### src/rtl/div_ctrl_pkg.sv
// Shared widths, funct encodings and FSM states for the EX-stage divide sequencer.
package div_ctrl_pkg;

  localparam int DATA_BUS  = 32;
  localparam int FUNCT_BUS = 3;

  localparam logic [FUNCT_BUS-1:0] FUNCT_DIV  = 3'b100;
  localparam logic [FUNCT_BUS-1:0] FUNCT_DIVU = 3'b101;
  localparam logic [FUNCT_BUS-1:0] FUNCT_REM  = 3'b110;
  localparam logic [FUNCT_BUS-1:0] FUNCT_REMU = 3'b111;

  localparam logic [DATA_BUS-1:0] SIGNED_MIN = 32'h8000_0000;
  localparam logic [DATA_BUS-1:0] ALL_ONES   = 32'hFFFF_FFFF;

  typedef enum logic [1:0] {
    IDLE = 2'd0,
    BUSY = 2'd1,
    DONE = 2'd2
  } state_t;

  // DIV and REM are signed; the U variants have funct[0] set.
  function automatic logic is_signed_op(input logic [FUNCT_BUS-1:0] f);
    return ~f[0];
  endfunction

  // REM/REMU have funct[1] set and return the remainder.
  function automatic logic [DATA_BUS-1:0] pick_result(input logic [FUNCT_BUS-1:0] f,
                                                      input logic [DATA_BUS-1:0]  quo,
                                                      input logic [DATA_BUS-1:0]  rem);
    return f[1] ? rem : quo;
  endfunction

endpackage

### src/rtl/div_cache.sv
// One-entry cache of the last divider result, tagged by operands and signedness.
module div_cache
  import div_ctrl_pkg::*;
(
  input  logic                clk,
  input  logic                rst_n,
  input  logic                i_wr_en,
  input  logic [DATA_BUS-1:0] i_wr_op1,
  input  logic [DATA_BUS-1:0] i_wr_op2,
  input  logic                i_wr_signed,
  input  logic [DATA_BUS-1:0] i_wr_quo,
  input  logic [DATA_BUS-1:0] i_wr_rem,
  input  logic [DATA_BUS-1:0] i_lk_op1,
  input  logic [DATA_BUS-1:0] i_lk_op2,
  input  logic                i_lk_signed,
  output logic                o_hit,
  output logic [DATA_BUS-1:0] o_quo,
  output logic [DATA_BUS-1:0] o_rem
);

  logic                r_valid;
  logic                r_signed;
  logic [DATA_BUS-1:0] r_op1;
  logic [DATA_BUS-1:0] r_op2;
  logic [DATA_BUS-1:0] r_quo;
  logic [DATA_BUS-1:0] r_rem;

  // Only reset clears the valid bit; writes simply replace the entry.
  always_ff @(posedge clk or negedge rst_n) begin
    if (!rst_n) begin
      r_valid  <= 1'b0;
      r_signed <= 1'b0;
      r_op1    <= '0;
      r_op2    <= '0;
      r_quo    <= '0;
      r_rem    <= '0;
    end else if (i_wr_en) begin
      r_valid  <= 1'b1;
      r_signed <= i_wr_signed;
      r_op1    <= i_wr_op1;
      r_op2    <= i_wr_op2;
      r_quo    <= i_wr_quo;
      r_rem    <= i_wr_rem;
    end
  end

  assign o_hit = r_valid && (r_op1 == i_lk_op1) && (r_op2 == i_lk_op2)
                 && (r_signed == i_lk_signed);
  assign o_quo = r_quo;
  assign o_rem = r_rem;

endmodule

### src/rtl/div_ctrl.sv
// Multi-cycle sequencer in front of the combinational Divider: holds operands,
// stalls the pipe, and short-circuits div-by-zero, overflow and repeated operands.
module div_ctrl
  import div_ctrl_pkg::*;
#(
  parameter int DIV_CYCLES = 4
) (
  input  logic                 clk,
  input  logic                 rst_n,
  input  logic                 flush,
  input  logic                 ex_valid,
  input  logic                 div_en,
  input  logic [FUNCT_BUS-1:0] funct,
  input  logic [DATA_BUS-1:0]  operand_1,
  input  logic [DATA_BUS-1:0]  operand_2,
  output logic [DATA_BUS-1:0]  div_operand_1,
  output logic [DATA_BUS-1:0]  div_operand_2,
  output logic [FUNCT_BUS-1:0] div_funct,
  output logic                 div_start,
  input  logic [DATA_BUS-1:0]  div_quo,
  input  logic [DATA_BUS-1:0]  div_rem,
  output logic                 stall_req,
  output logic [DATA_BUS-1:0]  result,
  output logic                 result_valid,
  output logic [1:0]           o_dbg_state
);

  localparam logic [3:0] CNT_INIT = 4'(DIV_CYCLES - 1);

  state_t               r_state;
  state_t               w_state_nxt;
  logic [3:0]           r_cnt;
  logic [3:0]           w_cnt_nxt;
  logic [DATA_BUS-1:0]  r_op1;
  logic [DATA_BUS-1:0]  r_op2;
  logic [FUNCT_BUS-1:0] r_funct;
  logic [DATA_BUS-1:0]  r_result;

  logic                 w_start;
  logic                 w_signed;
  logic                 w_div0;
  logic                 w_ovf;
  logic                 w_hit;
  logic                 w_cache_wr;
  logic [DATA_BUS-1:0]  w_cache_quo;
  logic [DATA_BUS-1:0]  w_cache_rem;
  logic                 w_load;
  logic                 w_set_res;
  logic [DATA_BUS-1:0]  w_quo_nxt;
  logic [DATA_BUS-1:0]  w_rem_nxt;
  logic [FUNCT_BUS-1:0] w_res_funct;

  // rst_n gates start so a request held during reset never raises stall_req.
  assign w_start  = (r_state == IDLE) && ex_valid && div_en && !flush && rst_n;
  assign w_signed = is_signed_op(funct);
  assign w_div0   = (operand_2 == '0);
  assign w_ovf    = w_signed && (operand_1 == SIGNED_MIN) && (operand_2 == ALL_ONES);

  // Only a completed divider run fills the cache, never a fast-path result.
  assign w_cache_wr = (r_state == BUSY) && (r_cnt == 4'd0) && !flush;

  div_cache u_cache (
    .clk         (clk),
    .rst_n       (rst_n),
    .i_wr_en     (w_cache_wr),
    .i_wr_op1    (r_op1),
    .i_wr_op2    (r_op2),
    .i_wr_signed (is_signed_op(r_funct)),
    .i_wr_quo    (div_quo),
    .i_wr_rem    (div_rem),
    .i_lk_op1    (operand_1),
    .i_lk_op2    (operand_2),
    .i_lk_signed (w_signed),
    .o_hit       (w_hit),
    .o_quo       (w_cache_quo),
    .o_rem       (w_cache_rem)
  );

  always_comb begin
    w_state_nxt = r_state;
    w_cnt_nxt   = r_cnt;
    w_load      = 1'b0;
    w_set_res   = 1'b0;
    w_quo_nxt   = '0;
    w_rem_nxt   = '0;
    w_res_funct = r_funct;
    case (r_state)
      IDLE: begin
        if (w_start) begin
          w_load      = 1'b1;
          w_res_funct = funct;
          if (w_div0) begin
            w_quo_nxt   = ALL_ONES;
            w_rem_nxt   = operand_1;
            w_set_res   = 1'b1;
            w_state_nxt = DONE;
          end else if (w_ovf) begin
            w_quo_nxt   = SIGNED_MIN;
            w_rem_nxt   = '0;
            w_set_res   = 1'b1;
            w_state_nxt = DONE;
          end else if (w_hit) begin
            w_quo_nxt   = w_cache_quo;
            w_rem_nxt   = w_cache_rem;
            w_set_res   = 1'b1;
            w_state_nxt = DONE;
          end else begin
            w_cnt_nxt   = CNT_INIT;
            w_state_nxt = BUSY;
          end
        end
      end
      BUSY: begin
        if (flush) begin
          w_cnt_nxt   = 4'd0;
          w_state_nxt = IDLE;
        end else if (r_cnt != 4'd0) begin
          w_cnt_nxt = r_cnt - 4'd1;
        end else begin
          w_quo_nxt   = div_quo;
          w_rem_nxt   = div_rem;
          w_set_res   = 1'b1;
          w_state_nxt = DONE;
        end
      end
      DONE:    w_state_nxt = IDLE;
      default: w_state_nxt = IDLE;
    endcase
  end

  always_ff @(posedge clk or negedge rst_n) begin
    if (!rst_n) begin
      r_state  <= IDLE;
      r_cnt    <= 4'd0;
      r_op1    <= '0;
      r_op2    <= '0;
      r_funct  <= '0;
      r_result <= '0;
    end else begin
      r_state <= w_state_nxt;
      r_cnt   <= w_cnt_nxt;
      if (w_load) begin
        r_op1   <= operand_1;
        r_op2   <= operand_2;
        r_funct <= funct;
      end
      if (w_set_res) r_result <= pick_result(w_res_funct, w_quo_nxt, w_rem_nxt);
    end
  end

  assign div_operand_1 = r_op1;
  assign div_operand_2 = r_op2;
  assign div_funct     = r_funct;
  assign div_start     = (r_state == BUSY);
  assign stall_req     = (w_start || (r_state == BUSY)) && !flush;
  assign result_valid  = (r_state == DONE) && !flush;
  assign result        = r_result;
  assign o_dbg_state   = r_state;

endmodule

### config.mk
export PLATFORM = asap7
export DESIGN_NAME = div_ctrl
export DESIGN_NICKNAME = d
export VERILOG_FILES = /design/src/rtl/div_ctrl_pkg.sv /design/src/rtl/div_cache.sv /design/src/rtl/div_ctrl.sv
export SDC_FILE = /design/constraint.sdc
export NUM_CORES = 1
export LEC_CHECK = 0
export BUFFER_PORTS_ARGS = -buffer_cell BUFx2_ASAP7_75t_R
export CORE_MARGIN = 2
export CORE_UTILIZATION = 30
export CORNER = BC
export DETAILED_ROUTE_END_ITERATION = 8
export REMOVE_ABC_BUFFERS = 1
export SKIP_CTS_REPAIR_TIMING = 1
export SLEW_MARGIN = 5
export SYNTH_ARGS = -nofsm -noshare
export SYNTH_HDL_FRONTEND = slang
export SYNTH_SLANG_ARGS = --single-unit
### constraint.sdc
# times in ps, capacitances in fF
create_clock -name clk -period 400 [get_ports clk]
set_clock_uncertainty 20 [all_clocks]
set_input_delay 80 -clock clk [delete_from_list [all_inputs] [get_ports clk]]
set_output_delay 80 -clock clk [all_outputs]
set_load 5 [all_outputs]
==> flow_metrics.py, run 1 <==
metrics = {
    "power_and_ir_drop": {
        "vdd_drop_max_mv": 4.214,
        "power.density_nw_per_um2": 16200,
        "power_mw": 3.550,
        "leakage_nw": 115.7,
    },
    "placement": {
        "dp_hpwl_um": 4337,
        "portBuffers": 239,
        "dp_cells": 1848,
        "pre_cts_slack_ps": 17.37,
        "gp_congestion": 0.6007,
    },
    "logic_synthesis": {
        "synth_seq_cells": 235,
        "postSynthAreaPerCell_um2": 0.1478,
        "yosys_warnings": 1,
        "synth_area_leader_cell": "DFFASRHQNx1",
        "synth_area_um2": 181.3,
        "yosysSeqAreaShare": 0.4915,
        "synth_top_area_frac": 0.4915,
        "synth.distinct_cells": 31,
        "syn_inst": 1226,
        "synthTopCellsByArea": "DFFASRHQNx1, AO21x1, OA21x2",
    },
    "cts": {
        "clk_path_buf_depth": 3,
        "clk_latency_ps": 65,
        "htreeDepth": 1,
        "cts_buffers": 15,
        "root_buffer": "BUFx8",
        "clkTransAtPathRegs_ps": 15,
        "clkSinkCount": 235,
        "cts_tree": "done",
    },
    "sta": {
        "worst_pin_slew_ps": 251.6,
        "max-slew-margin-rel": 0.2138,
        "period_needed_ps": 350.0,
        "tns_ps": 0,
        "setup_viol": 0,
        "post-route-period-util": 0.8751,
        "fmax_mhz": 2857,
        "hold_viol": 0,
        "rsz0062_at_grt": "false",
        "slew_viol_final": 0,
        "fin_ws_ps": 49.96,
    },
    "worst_setup_path": {
        "cp_cell_sequence": "AO22x2 -> OR5x1 -> OR5x1 -> OR5x1 -> OR5x1 -> OR3x2 -> BUFx6f -> OA21x2 -> OAI22x1",
        "rrSetupSlack_ps": 50,
        "crit_type": "reg -> reg",
        "r2r-end": "result[18]$_DFFE_PN0P_",
        "cpMostUsedCell": "OR5x1",
        "r2r_start": "u_cache.r_op1[8]$_DFFE_PN0P_",
        "reg2reg_depth": 9,
        "cp-start-kind": "register",
        "critPathArrivalTime_ps": 376,
        "setup.worst_path.end_class": "register",
        "critPathMaxFanout": 24,
        "cp.required_ps": 426,
        "max_stage_delay_ps": 57,
        "cpMaxStageDelayCell": "DFFASRHQNx1",
    },
    "routing": {
        "firstDrtPassIters": 4,
        "avgRoutedWirePerCell_um": 3.032,
        "ant_nets": 0,
        "wl_m2_um": 2146,
        "vias_per_cell": 7.552,
        "num_vias": 14140,
        "drt_iter0_drc": 505,
        "route.m3.wl_um": 2617,
        "m4WireLength_um": 635,
        "drc": 0,
        "routed_wl_um": 5676,
    },
    "min_path": {
        "hold_depth": 2,
        "hp-class": "in -> reg",
        "whs_endpoint": "u_cache.o_rem[29]$_DFFE_PN0P_",
        "hp-start": "div_rem[29]",
    },
    "global_route": {
        "grt_max_degree": 112,
        "first_global_vias": 12300,
        "overflow": 0,
        "grt_use_total": 0.08011,
        "grt_pass1_wl_um": 8132,
    },
    "final_layout": {
        "n_fill_cell": 3017,
        "stdcell_count": 1872,
        "drive_above_1_share": 0.3239,
        "post-route-util": 0.3679,
        "layout.nets": 1822,
        "area_growth_pct": 20.91,
        "diodes": 0,
    },
    "floorplan": {
        "core_area_um2": 595.7,
        "num_rows": 90,
        "num_io_pins": 240,
        "die_w_um": 28.58,
        "initial_core_util": 0.3043,
        "die_y_um": 28.58,
        "die_area_um2": 816.8,
    },
    "flow_run": {
        "maxCapViolCount": 0,
    },
    "run_status": {
        "status": "finished, final reports clean",
    },
}
[final cells by class]
cell class	count	area [um2]	area share
flip-flops and latches	235	89.08	0.4065
multi-input cells	767	80.20	0.3660
repair buffers	277	22.13	0.1010
tie cells	235	10.28	0.04690
inverters	155	6.780	0.03093
well taps	180	5.249	0.02395
clock buffers	21	5.234	0.02388
clock inverters	2	0.2041	0.0009313
[Yosys cell counts (all sizes together)]
master	count
DFFASRHQN	235
INV	155
AO21	125
NAND2	109
OA21	101
AND2	77
BUF	68
NOR2	68
OAI22	41
AO221	39
OR5	37
OAI21	35
OA211	32
OR4	32
XNOR2	24
AO22	13
AND4	11
OR3	6
OR2	4
AND3	3
XOR2	3
AND5	2
AO32	2
AO222	1
AOI22	1
OA31	1
TIEHI	1
[routing by layer]
layer | vias to the layer above | global-route usage | share of wire
M7 | - | 0 | 0
M6 | 0 | 0 | 0.00018
M5 | 2 | 0.02418 | 0.049
M4 | 186 | 0.03020 | 0.11
M3 | 1025 | 0.1532 | 0.46
M2 | 8006 | 0.1856 | 0.38
M1 | 4919 | - | -
[logic make-up after synthesis]
| kind of cell | after synthesis | synth area share |
|---|---|---|
| AO/OA/AOI/OAI | 391 | 0.2384 |
| XOR/XNOR | 27 | 0.02389 |
| buffers and inverters | 223 | 0.06773 |
| flip-flops | 235 | 0.4915 |
| other | 1 | 0.0002413 |
| AND/OR/NAND/NOR | 349 | 0.1782 |
[how the worst max path moves through the flow]
stage                                      start                      to  slack (ps)  cells past startpoint
global route        u_cache.r_op1[8]$_DFFE_PN0P_  result[18]$_DFFE_PN0P_          49                      9
floorplan                                  flush    r_cnt[1]$_DFFE_PN0P_        -148                      7
finish              u_cache.r_op1[8]$_DFFE_PN0P_  result[18]$_DFFE_PN0P_          50                      9
detailed placement                 operand_1[31]  result[28]$_DFFE_PN0P_          17                     10
CTS                 u_cache.r_op1[8]$_DFFE_PN0P_  result[18]$_DFFE_PN0P_          57                      9
global placement                   operand_1[31]   result[6]$_DFFE_PN0P_          23                     10
[metrics by stage]
step                hold slack, ps  cell area, um2
finish                       8.082           219.2
global route                 5.208           219.2
CTS                          5.921           218.8
detailed placement           17.55           213.4
global placement             17.21           213.4
floorplan                    16.26           186.0
[cell usage in the layout (no fill, tap or decap), drive strengths merged]
cell type / synthesis / layout
BUF: 68 / 298
DFFASRHQN: 235 / 235
TIEHI: 1 / 235
INV: 155 / 157
AO21: 125 / 125
NAND2: 109 / 109
OA21: 101 / 101
AND2: 77 / 77
NOR2: 68 / 68
OAI22: 41 / 41
AO221: 39 / 39
OR5: 37 / 37
OAI21: 35 / 35
OR4: 32 / 32
OA211: 32 / 32
XNOR2: 24 / 24
AO22: 13 / 13
AND4: 11 / 11
OR3: 6 / 6
OR2: 4 / 4
AND3: 3 / 3
XOR2: 3 / 3
AO32: 2 / 2
AND5: 2 / 2
OA31: 1 / 1
AO222: 1 / 1
AOI22: 1 / 1
[flip-flops by register name, summed over array words and instances, names as in the netlist]
signal,count
div_funct,3
u_cache.r_signed,1
u_cache.o_rem,32
o_dbg_state,2
div_operand_1,32
result,32
u_cache.r_op2,32
u_cache.r_op1,32
div_operand_2,32
r_cnt,4
u_cache.r_valid,1
u_cache.o_quo,32
[worst max-delay path: cells and delay by family (launching register included)]
family / cells / cell delay [ps]
buffers and inverters: 1 / 17
and+or+nand+nor: 5 / 158
DFF: 1 / 57
AOI/OAI and AO/OA: 3 / 64
[power by group]
part           total [mW]  switching [mW]  leakage, nW  internal (mW)
Clock               0.687           0.322         5.27          0.365
Combinational        1.29           0.613         81.6          0.681
Sequential           1.57           0.277         28.8           1.29
Total                3.55            1.21          116           2.34
(Power assumes the default switching activity.)
==> run 2: changes to the inputs <==
==> constraint.sdc (replaced) <==
# times in ps, capacitances in fF
create_clock -name clk -period 440 [get_ports clk]
set_clock_uncertainty 20 [all_clocks]
set_input_delay 88 -clock clk [delete_from_list [all_inputs] [get_ports clk]]
set_output_delay 88 -clock clk [all_outputs]
set_load 5 [all_outputs]
==> run 2 against run 1 <==
Effect of this change:
- combinational power is 9% lower
- fmax is 3.4% lower
- cell area is 0.86% lower
- core utilization is 0.32 points lower
- first-iteration DRC count is 38% lower
- setup slack better by 28 ps
- flip-flop and latch count stayed put
- sequential share of layout area is 0.35 points higher
- clock-buffer cell count is 2 lower
- critical path type unchanged
==> flow_metrics.py, run 2 (synthesis gave the netlist of run 1 again) <==
metrics = {
    "run_status": {
        "status": "finished, final reports clean",
    },
    "placement": {
        "dp_hpwl_um": 4239,
        "portBuffers": 239,
        "gp_congestion": 0.6074,
        "dp_cells": 1833,
    },
    "worst_setup_path": {
        "r2r-end": "result[15]$_DFFE_PN0P_",
        "crit_type": "reg -> reg",
        "critPathMaxFanout": 31,
        "cp.required_ps": 466,
        "reg2reg_depth": 8,
        "r2r_start": "u_cache.r_op1[8]$_DFFE_PN0P_",
        "cp-start-kind": "register",
        "setup.worst_path.end_class": "register",
        "rrSetupSlack_ps": 78,
        "critPathArrivalTime_ps": 389,
    },
    "global_route": {
        "grt_pass1_wl_um": 8025,
        "overflow": 0,
        "grt_use_total": 0.07923,
        "grt_max_degree": 110,
        "first_global_vias": 12310,
    },
    "final_layout": {
        "n_fill_cell": 2899,
        "stdcell_count": 1857,
        "regArea_um2": 89.08,
        "final_common_cell": "BUFx2",
        "drive_above_1_share": 0.3178,
        "area_growth_pct": 19.88,
        "layout.nets": 1806,
        "post-route-util": 0.3647,
        "layout_common_cells": "BUFx2, DFFASRHQNx1, TIEHIx1",
        "diodes": 0,
        "multi_input_area_um2": 80.20,
    },
    "routing": {
        "drt_iter0_drc": 312,
        "drc": 0,
        "num_vias": 14140,
        "firstDrtPassIters": 5,
        "ant_nets": 0,
        "avgRoutedWirePerCell_um": 3.020,
        "routed_wl_um": 5609,
        "vias_per_cell": 7.614,
    },
    "floorplan": {
        "initial_core_util": 0.3043,
        "num_rows": 90,
        "die_y_um": 28.58,
        "core_area_um2": 595.7,
        "die_area_um2": 816.8,
        "die_w_um": 28.58,
        "num_io_pins": 240,
    },
    "sta": {
        "slew_viol_final": 0,
        "hold_viol": 0,
        "max-slew-margin-rel": 0.2663,
        "period_needed_ps": 362.2,
        "setup_viol": 0,
        "worst_pin_slew_ps": 234.8,
        "fmax_mhz": 2761,
        "post-route-period-util": 0.8232,
        "rsz0062_at_grt": "false",
    },
    "flow_run": {
        "maxCapViolCount": 0,
    },
    "cts": {
        "htreeDepth": 1,
        "clk_path_buf_depth": 3,
        "clkSinkCount": 235,
        "cts_tree": "done",
        "clk_latency_ps": 65,
        "clkTransAtPathRegs_ps": 14,
        "root_buffer": "BUFx8",
        "cts_buffers": 15,
    },
    "power_and_ir_drop": {
        "power.density_nw_per_um2": 14890,
        "leakage_nw": 113.1,
        "vdd_drop_max_mv": 4.007,
    },
    "min_path": {
        "hp-class": "in -> async",
    },
}
-- run 2: cell count changes in the layout (fill, tap and decap cells not counted), sizes merged --
cell,change
BUF,-18
INV,+3
-- run 2: worst max path at each step --
stage	from	endpoint	slack (ps)	cells after the start
6_report	u_cache.r_op1[8]$_DFFE_PN0P_	result[15]$_DFFE_PN0P_	78	8
5_1_grt	u_cache.r_op1[8]$_DFFE_PN0P_	result[9]$_DFFE_PN0P_	75	8
4_1_cts	u_cache.r_op1[8]$_DFFE_PN0P_	result[17]$_DFFE_PN0P_	88	8
3_5_place_dp	operand_1[22]	result[17]$_DFFE_PN0P_	37	9
3_3_place_gp	operand_1[22]	result[30]$_DFFE_PN0P_	34	9
2_1_floorplan	flush	r_cnt[1]$_DFFE_PN0P_	-116	7
-- run 2: cell type report --
type,instances,share of cell area
tie,235,0.04731
inverter,155,0.03120
multi-input combinational,767,0.3691
sequential,235,0.4100
tap,180,0.02416
clock inverter,5,0.001879
clock buffer,19,0.02416
timing repair buffer,261,0.09220
-- run 2: routing by layer --
layer / global-route usage / wire [um] / vias to the layer above / part of all wire
M1: - / - / 4888 / -
M2: 0.1845 / 2138 / 7981 / 0.38
M3: 0.1493 / 2528 / 1054 / 0.45
M4: 0.03002 / 639 / 208 / 0.11
M5: 0.02572 / 299 / 4 / 0.053
M6: 0 / 0 / 4 / 0
M7: 0 / 1 / - / 0.00018
-- run 2: power by group --
| part | internal, mW | leakage, nW | switching, mW |
|---|---|---|---|
| combinational | 0.615 | 78.8 | 0.555 |
| clock | 0.341 | 5.50 | 0.296 |
| sequential | 1.17 | 28.8 | 0.253 |
| total | 2.13 | 113 | 1.10 |
-- run 2: metrics by stage --
stage               area, um2  hold WS [ps]  setup slack (ps)  setup TNS, ps  power [mW]
global placement        211.6         17.09             33.81              0       2.600
floorplan               186.0         16.26            -116.2          -7239       2.338
CTS                     217.3         9.827             88.06              0       3.241
finish                  217.3         10.10             77.81              0       3.235
global route            217.3         7.714             74.82              0       3.331
detailed placement      211.6         17.50             36.61              0       2.607
-- run 2: worst max-delay path, stage by stage, from the launching register on --
cell and delay [ps]:
DFFASRHQNx1 57, AO22x2 25, OR5x1 31, OR5x1 28, OR5x1 36, OR5x1 30
OR2x2 51, OA211x2 43, OAI22x1 12
==> run 3: changes to the inputs <==
==> constraint.sdc (replaced) <==
# times in ps, capacitances in fF
create_clock -name clk -period 300 [get_ports clk]
set_clock_uncertainty 20 [all_clocks]
set_input_delay 60 -clock clk [delete_from_list [all_inputs] [get_ports clk]]
set_output_delay 60 -clock clk [all_outputs]
set_load 5 [all_outputs]
==> run 3 against run 2 <==
Effect of this change:
- the flow now finishes with violations (negative setup slack)
- hold slack got worse by 7.5 ps
- routed wire length rose by 5.4%
- core utilization increased by 3.5 points
- critical path depth rose by 1
- non-clock buffer count increased by 230
- register-to-register slack lost 100 ps
- global-route usage increased by 0.35 points
- largest cell class unchanged
==> flow_metrics.py, run 3 (synthesis gave the netlist of run 1 again) <==
metrics = {
    "worst_setup_path": {
        "cpMaxStageDelayCell": "DFFASRHQNx1",
        "crit_type": "reg -> reg",
        "rrSetupSlack_ps": -22,
        "max_stage_delay_ps": 45,
        "cp-start-kind": "register",
        "cp.required_ps": 326,
        "r2r_start": "u_cache.r_op2[10]$_DFFE_PN0P_",
        "critPathMaxFanout": 9,
        "cp-endpoint": "result[21]$_DFFE_PN0P_",
        "reg2reg_depth": 9,
        "cp_cell_sequence": "XNOR2x2 -> OR4x1 -> OR5x1 -> OR5x1 -> OR5x1 -> OR3x2 -> BUFx4f -> OA21x2 -> OAI22x1",
        "cpMostUsedCell": "OR5x1",
        "startpoint": "u_cache.r_op2[10]$_DFFE_PN0P_",
        "setup.worst_path.end_class": "register",
        "r2r-end": "result[21]$_DFFE_PN0P_",
        "critPathArrivalTime_ps": 347,
    },
    "cts": {
        "clkTransAtPathRegs_ps": 15,
        "cts_tree": "done",
        "htreeDepth": 1,
        "root_buffer": "BUFx8",
        "clk_path_buf_depth": 3,
        "clkSinkCount": 235,
        "cts_buffers": 15,
        "clk_latency_ps": 64,
    },
    "sta": {
        "post-route-period-util": 1.073,
        "fin_ws_ps": -21.86,
        "max-slew-margin-rel": 0.07136,
        "slew_viol_final": 0,
        "fmax_mhz": 3107,
        "worst_pin_slew_ps": 297.2,
        "hold-worst-slack_ps": 2.563,
        "rsz0062_at_grt": "true",
        "hold_viol": 0,
        "setup_viol": 37,
        "period_needed_ps": 321.9,
        "tns_ps": -655.0,
    },
    "floorplan": {
        "die_area_um2": 816.8,
        "initial_core_util": 0.3043,
        "die_y_um": 28.58,
        "core_area_um2": 595.7,
        "die_w_um": 28.58,
        "num_rows": 90,
        "num_io_pins": 240,
    },
    "global_route": {
        "overflow": 0,
        "grt_use_total": 0.08271,
        "first_global_vias": 12890,
        "grt_pass1_wl_um": 8379,
        "grt_max_degree": 101,
    },
    "routing": {
        "m4WireLength_um": 739,
        "drc": 0,
        "route.m3.wl_um": 2687,
        "firstDrtPassIters": 4,
        "ant_nets": 0,
        "avgRoutedWirePerCell_um": 2.832,
        "drt_iter0_drc": 343,
        "routed_wl_um": 5914,
        "vias_per_cell": 7.218,
        "num_vias": 15070,
        "wl_m2_um": 2208,
    },
    "final_layout": {
        "layout.nets": 2036,
        "final_common_cell": "BUFx2",
        "stdcell_count": 2088,
        "area_growth_pct": 31.31,
        "drive_above_1_share": 0.4015,
        "n_fill_cell": 2975,
        "stdcell_area_um2": 238.0,
        "layout_common_cells": "BUFx2, DFFASRHQNx1, TIEHIx1",
        "diodes": 0,
        "post-route-util": 0.3995,
    },
    "run_status": {
        "failed_checks": "negative setup slack",
        "status": "complete, but fails checks",
    },
    "power_and_ir_drop": {
        "power.density_nw_per_um2": 21000,
        "vdd_drop_max_mv": 6.645,
        "leakage_nw": 131.7,
    },
    "placement": {
        "dp_cells": 1974,
        "placed_area_um2": 225.1,
        "dp_hpwl_um": 4589,
        "portBuffers": 239,
        "gp_congestion": 0.5912,
    },
    "min_path": {
        "hp-class": "in -> reg",
    },
    "flow_run": {
        "maxCapViolCount": 0,
    },
}
[run 3: critical path, delay by kind of cell, from the launching register on]
family / cells / cell delay, ps
buffers and inverters: 1 / 21
and+or+nand+nor: 5 / 154
AOI/OAI and AO/OA: 2 / 30
DFF: 1 / 45
xor gates and xnor gates: 1 / 31
[run 3: area by class of cell]
type	instances	area, um2	share of cell area
Clock buffer	23	5.380	0.02260
Inverter	155	6.780	0.02848
Sequential cell	235	89.08	0.3743
Tap cell	180	5.249	0.02205
Multi-Input combinational cell	767	80.29	0.3373
Clock inverter	2	0.1750	0.0007351
Tie cell	235	10.28	0.04319
Timing Repair Buffer	491	40.78	0.1713
[run 3: power by group]
group          switching [mW]  leakage, nW  total [mW]  internal [mW]
clock network           0.431         5.33       0.925          0.494
logic                   0.946         97.6        2.05           1.10
registers               0.301         28.8        2.02           1.72
[run 3: worst min-delay path by stage]
stage                             startpoint                             to  slack [ps]  cells past startpoint
6_report                         div_quo[28]  u_cache.o_quo[28]$_DFFE_PN0P_           3                      4
5_1_grt                           div_rem[1]   u_cache.o_rem[1]$_DFFE_PN0P_        -0.4                      3
4_1_cts                          div_rem[26]  u_cache.o_rem[26]$_DFFE_PN0P_         -14                      2
3_5_place_dp   u_cache.o_quo[14]$_DFFE_PN0P_  u_cache.o_quo[14]$_DFFE_PN0P_          18                      1
3_3_place_gp    u_cache.o_quo[3]$_DFFE_PN0P_   u_cache.o_quo[3]$_DFFE_PN0P_          17                      1
2_1_floorplan  u_cache.o_quo[30]$_DFFE_PN0P_  u_cache.o_quo[30]$_DFFE_PN0P_          16                      1
[run 3: through the flow]
step / total power [mW] / setup slack, ps
floorplan: 3.429 / -228.2
global placement: 4.034 / -58.37
detailed placement: 4.045 / -56.21
CTS: 4.967 / -32.75
global route: 5.144 / -24.24
finish: 4.998 / -21.86
[run 3: routing by layer]
metal | global-route usage | up-vias
M1 | - | 5349
M2 | 0.1899 | 8434
M3 | 0.1549 | 1095
M4 | 0.03543 | 192
M5 | 0.02687 | 2
M6 | 0 | 0
M7 | 0 | -
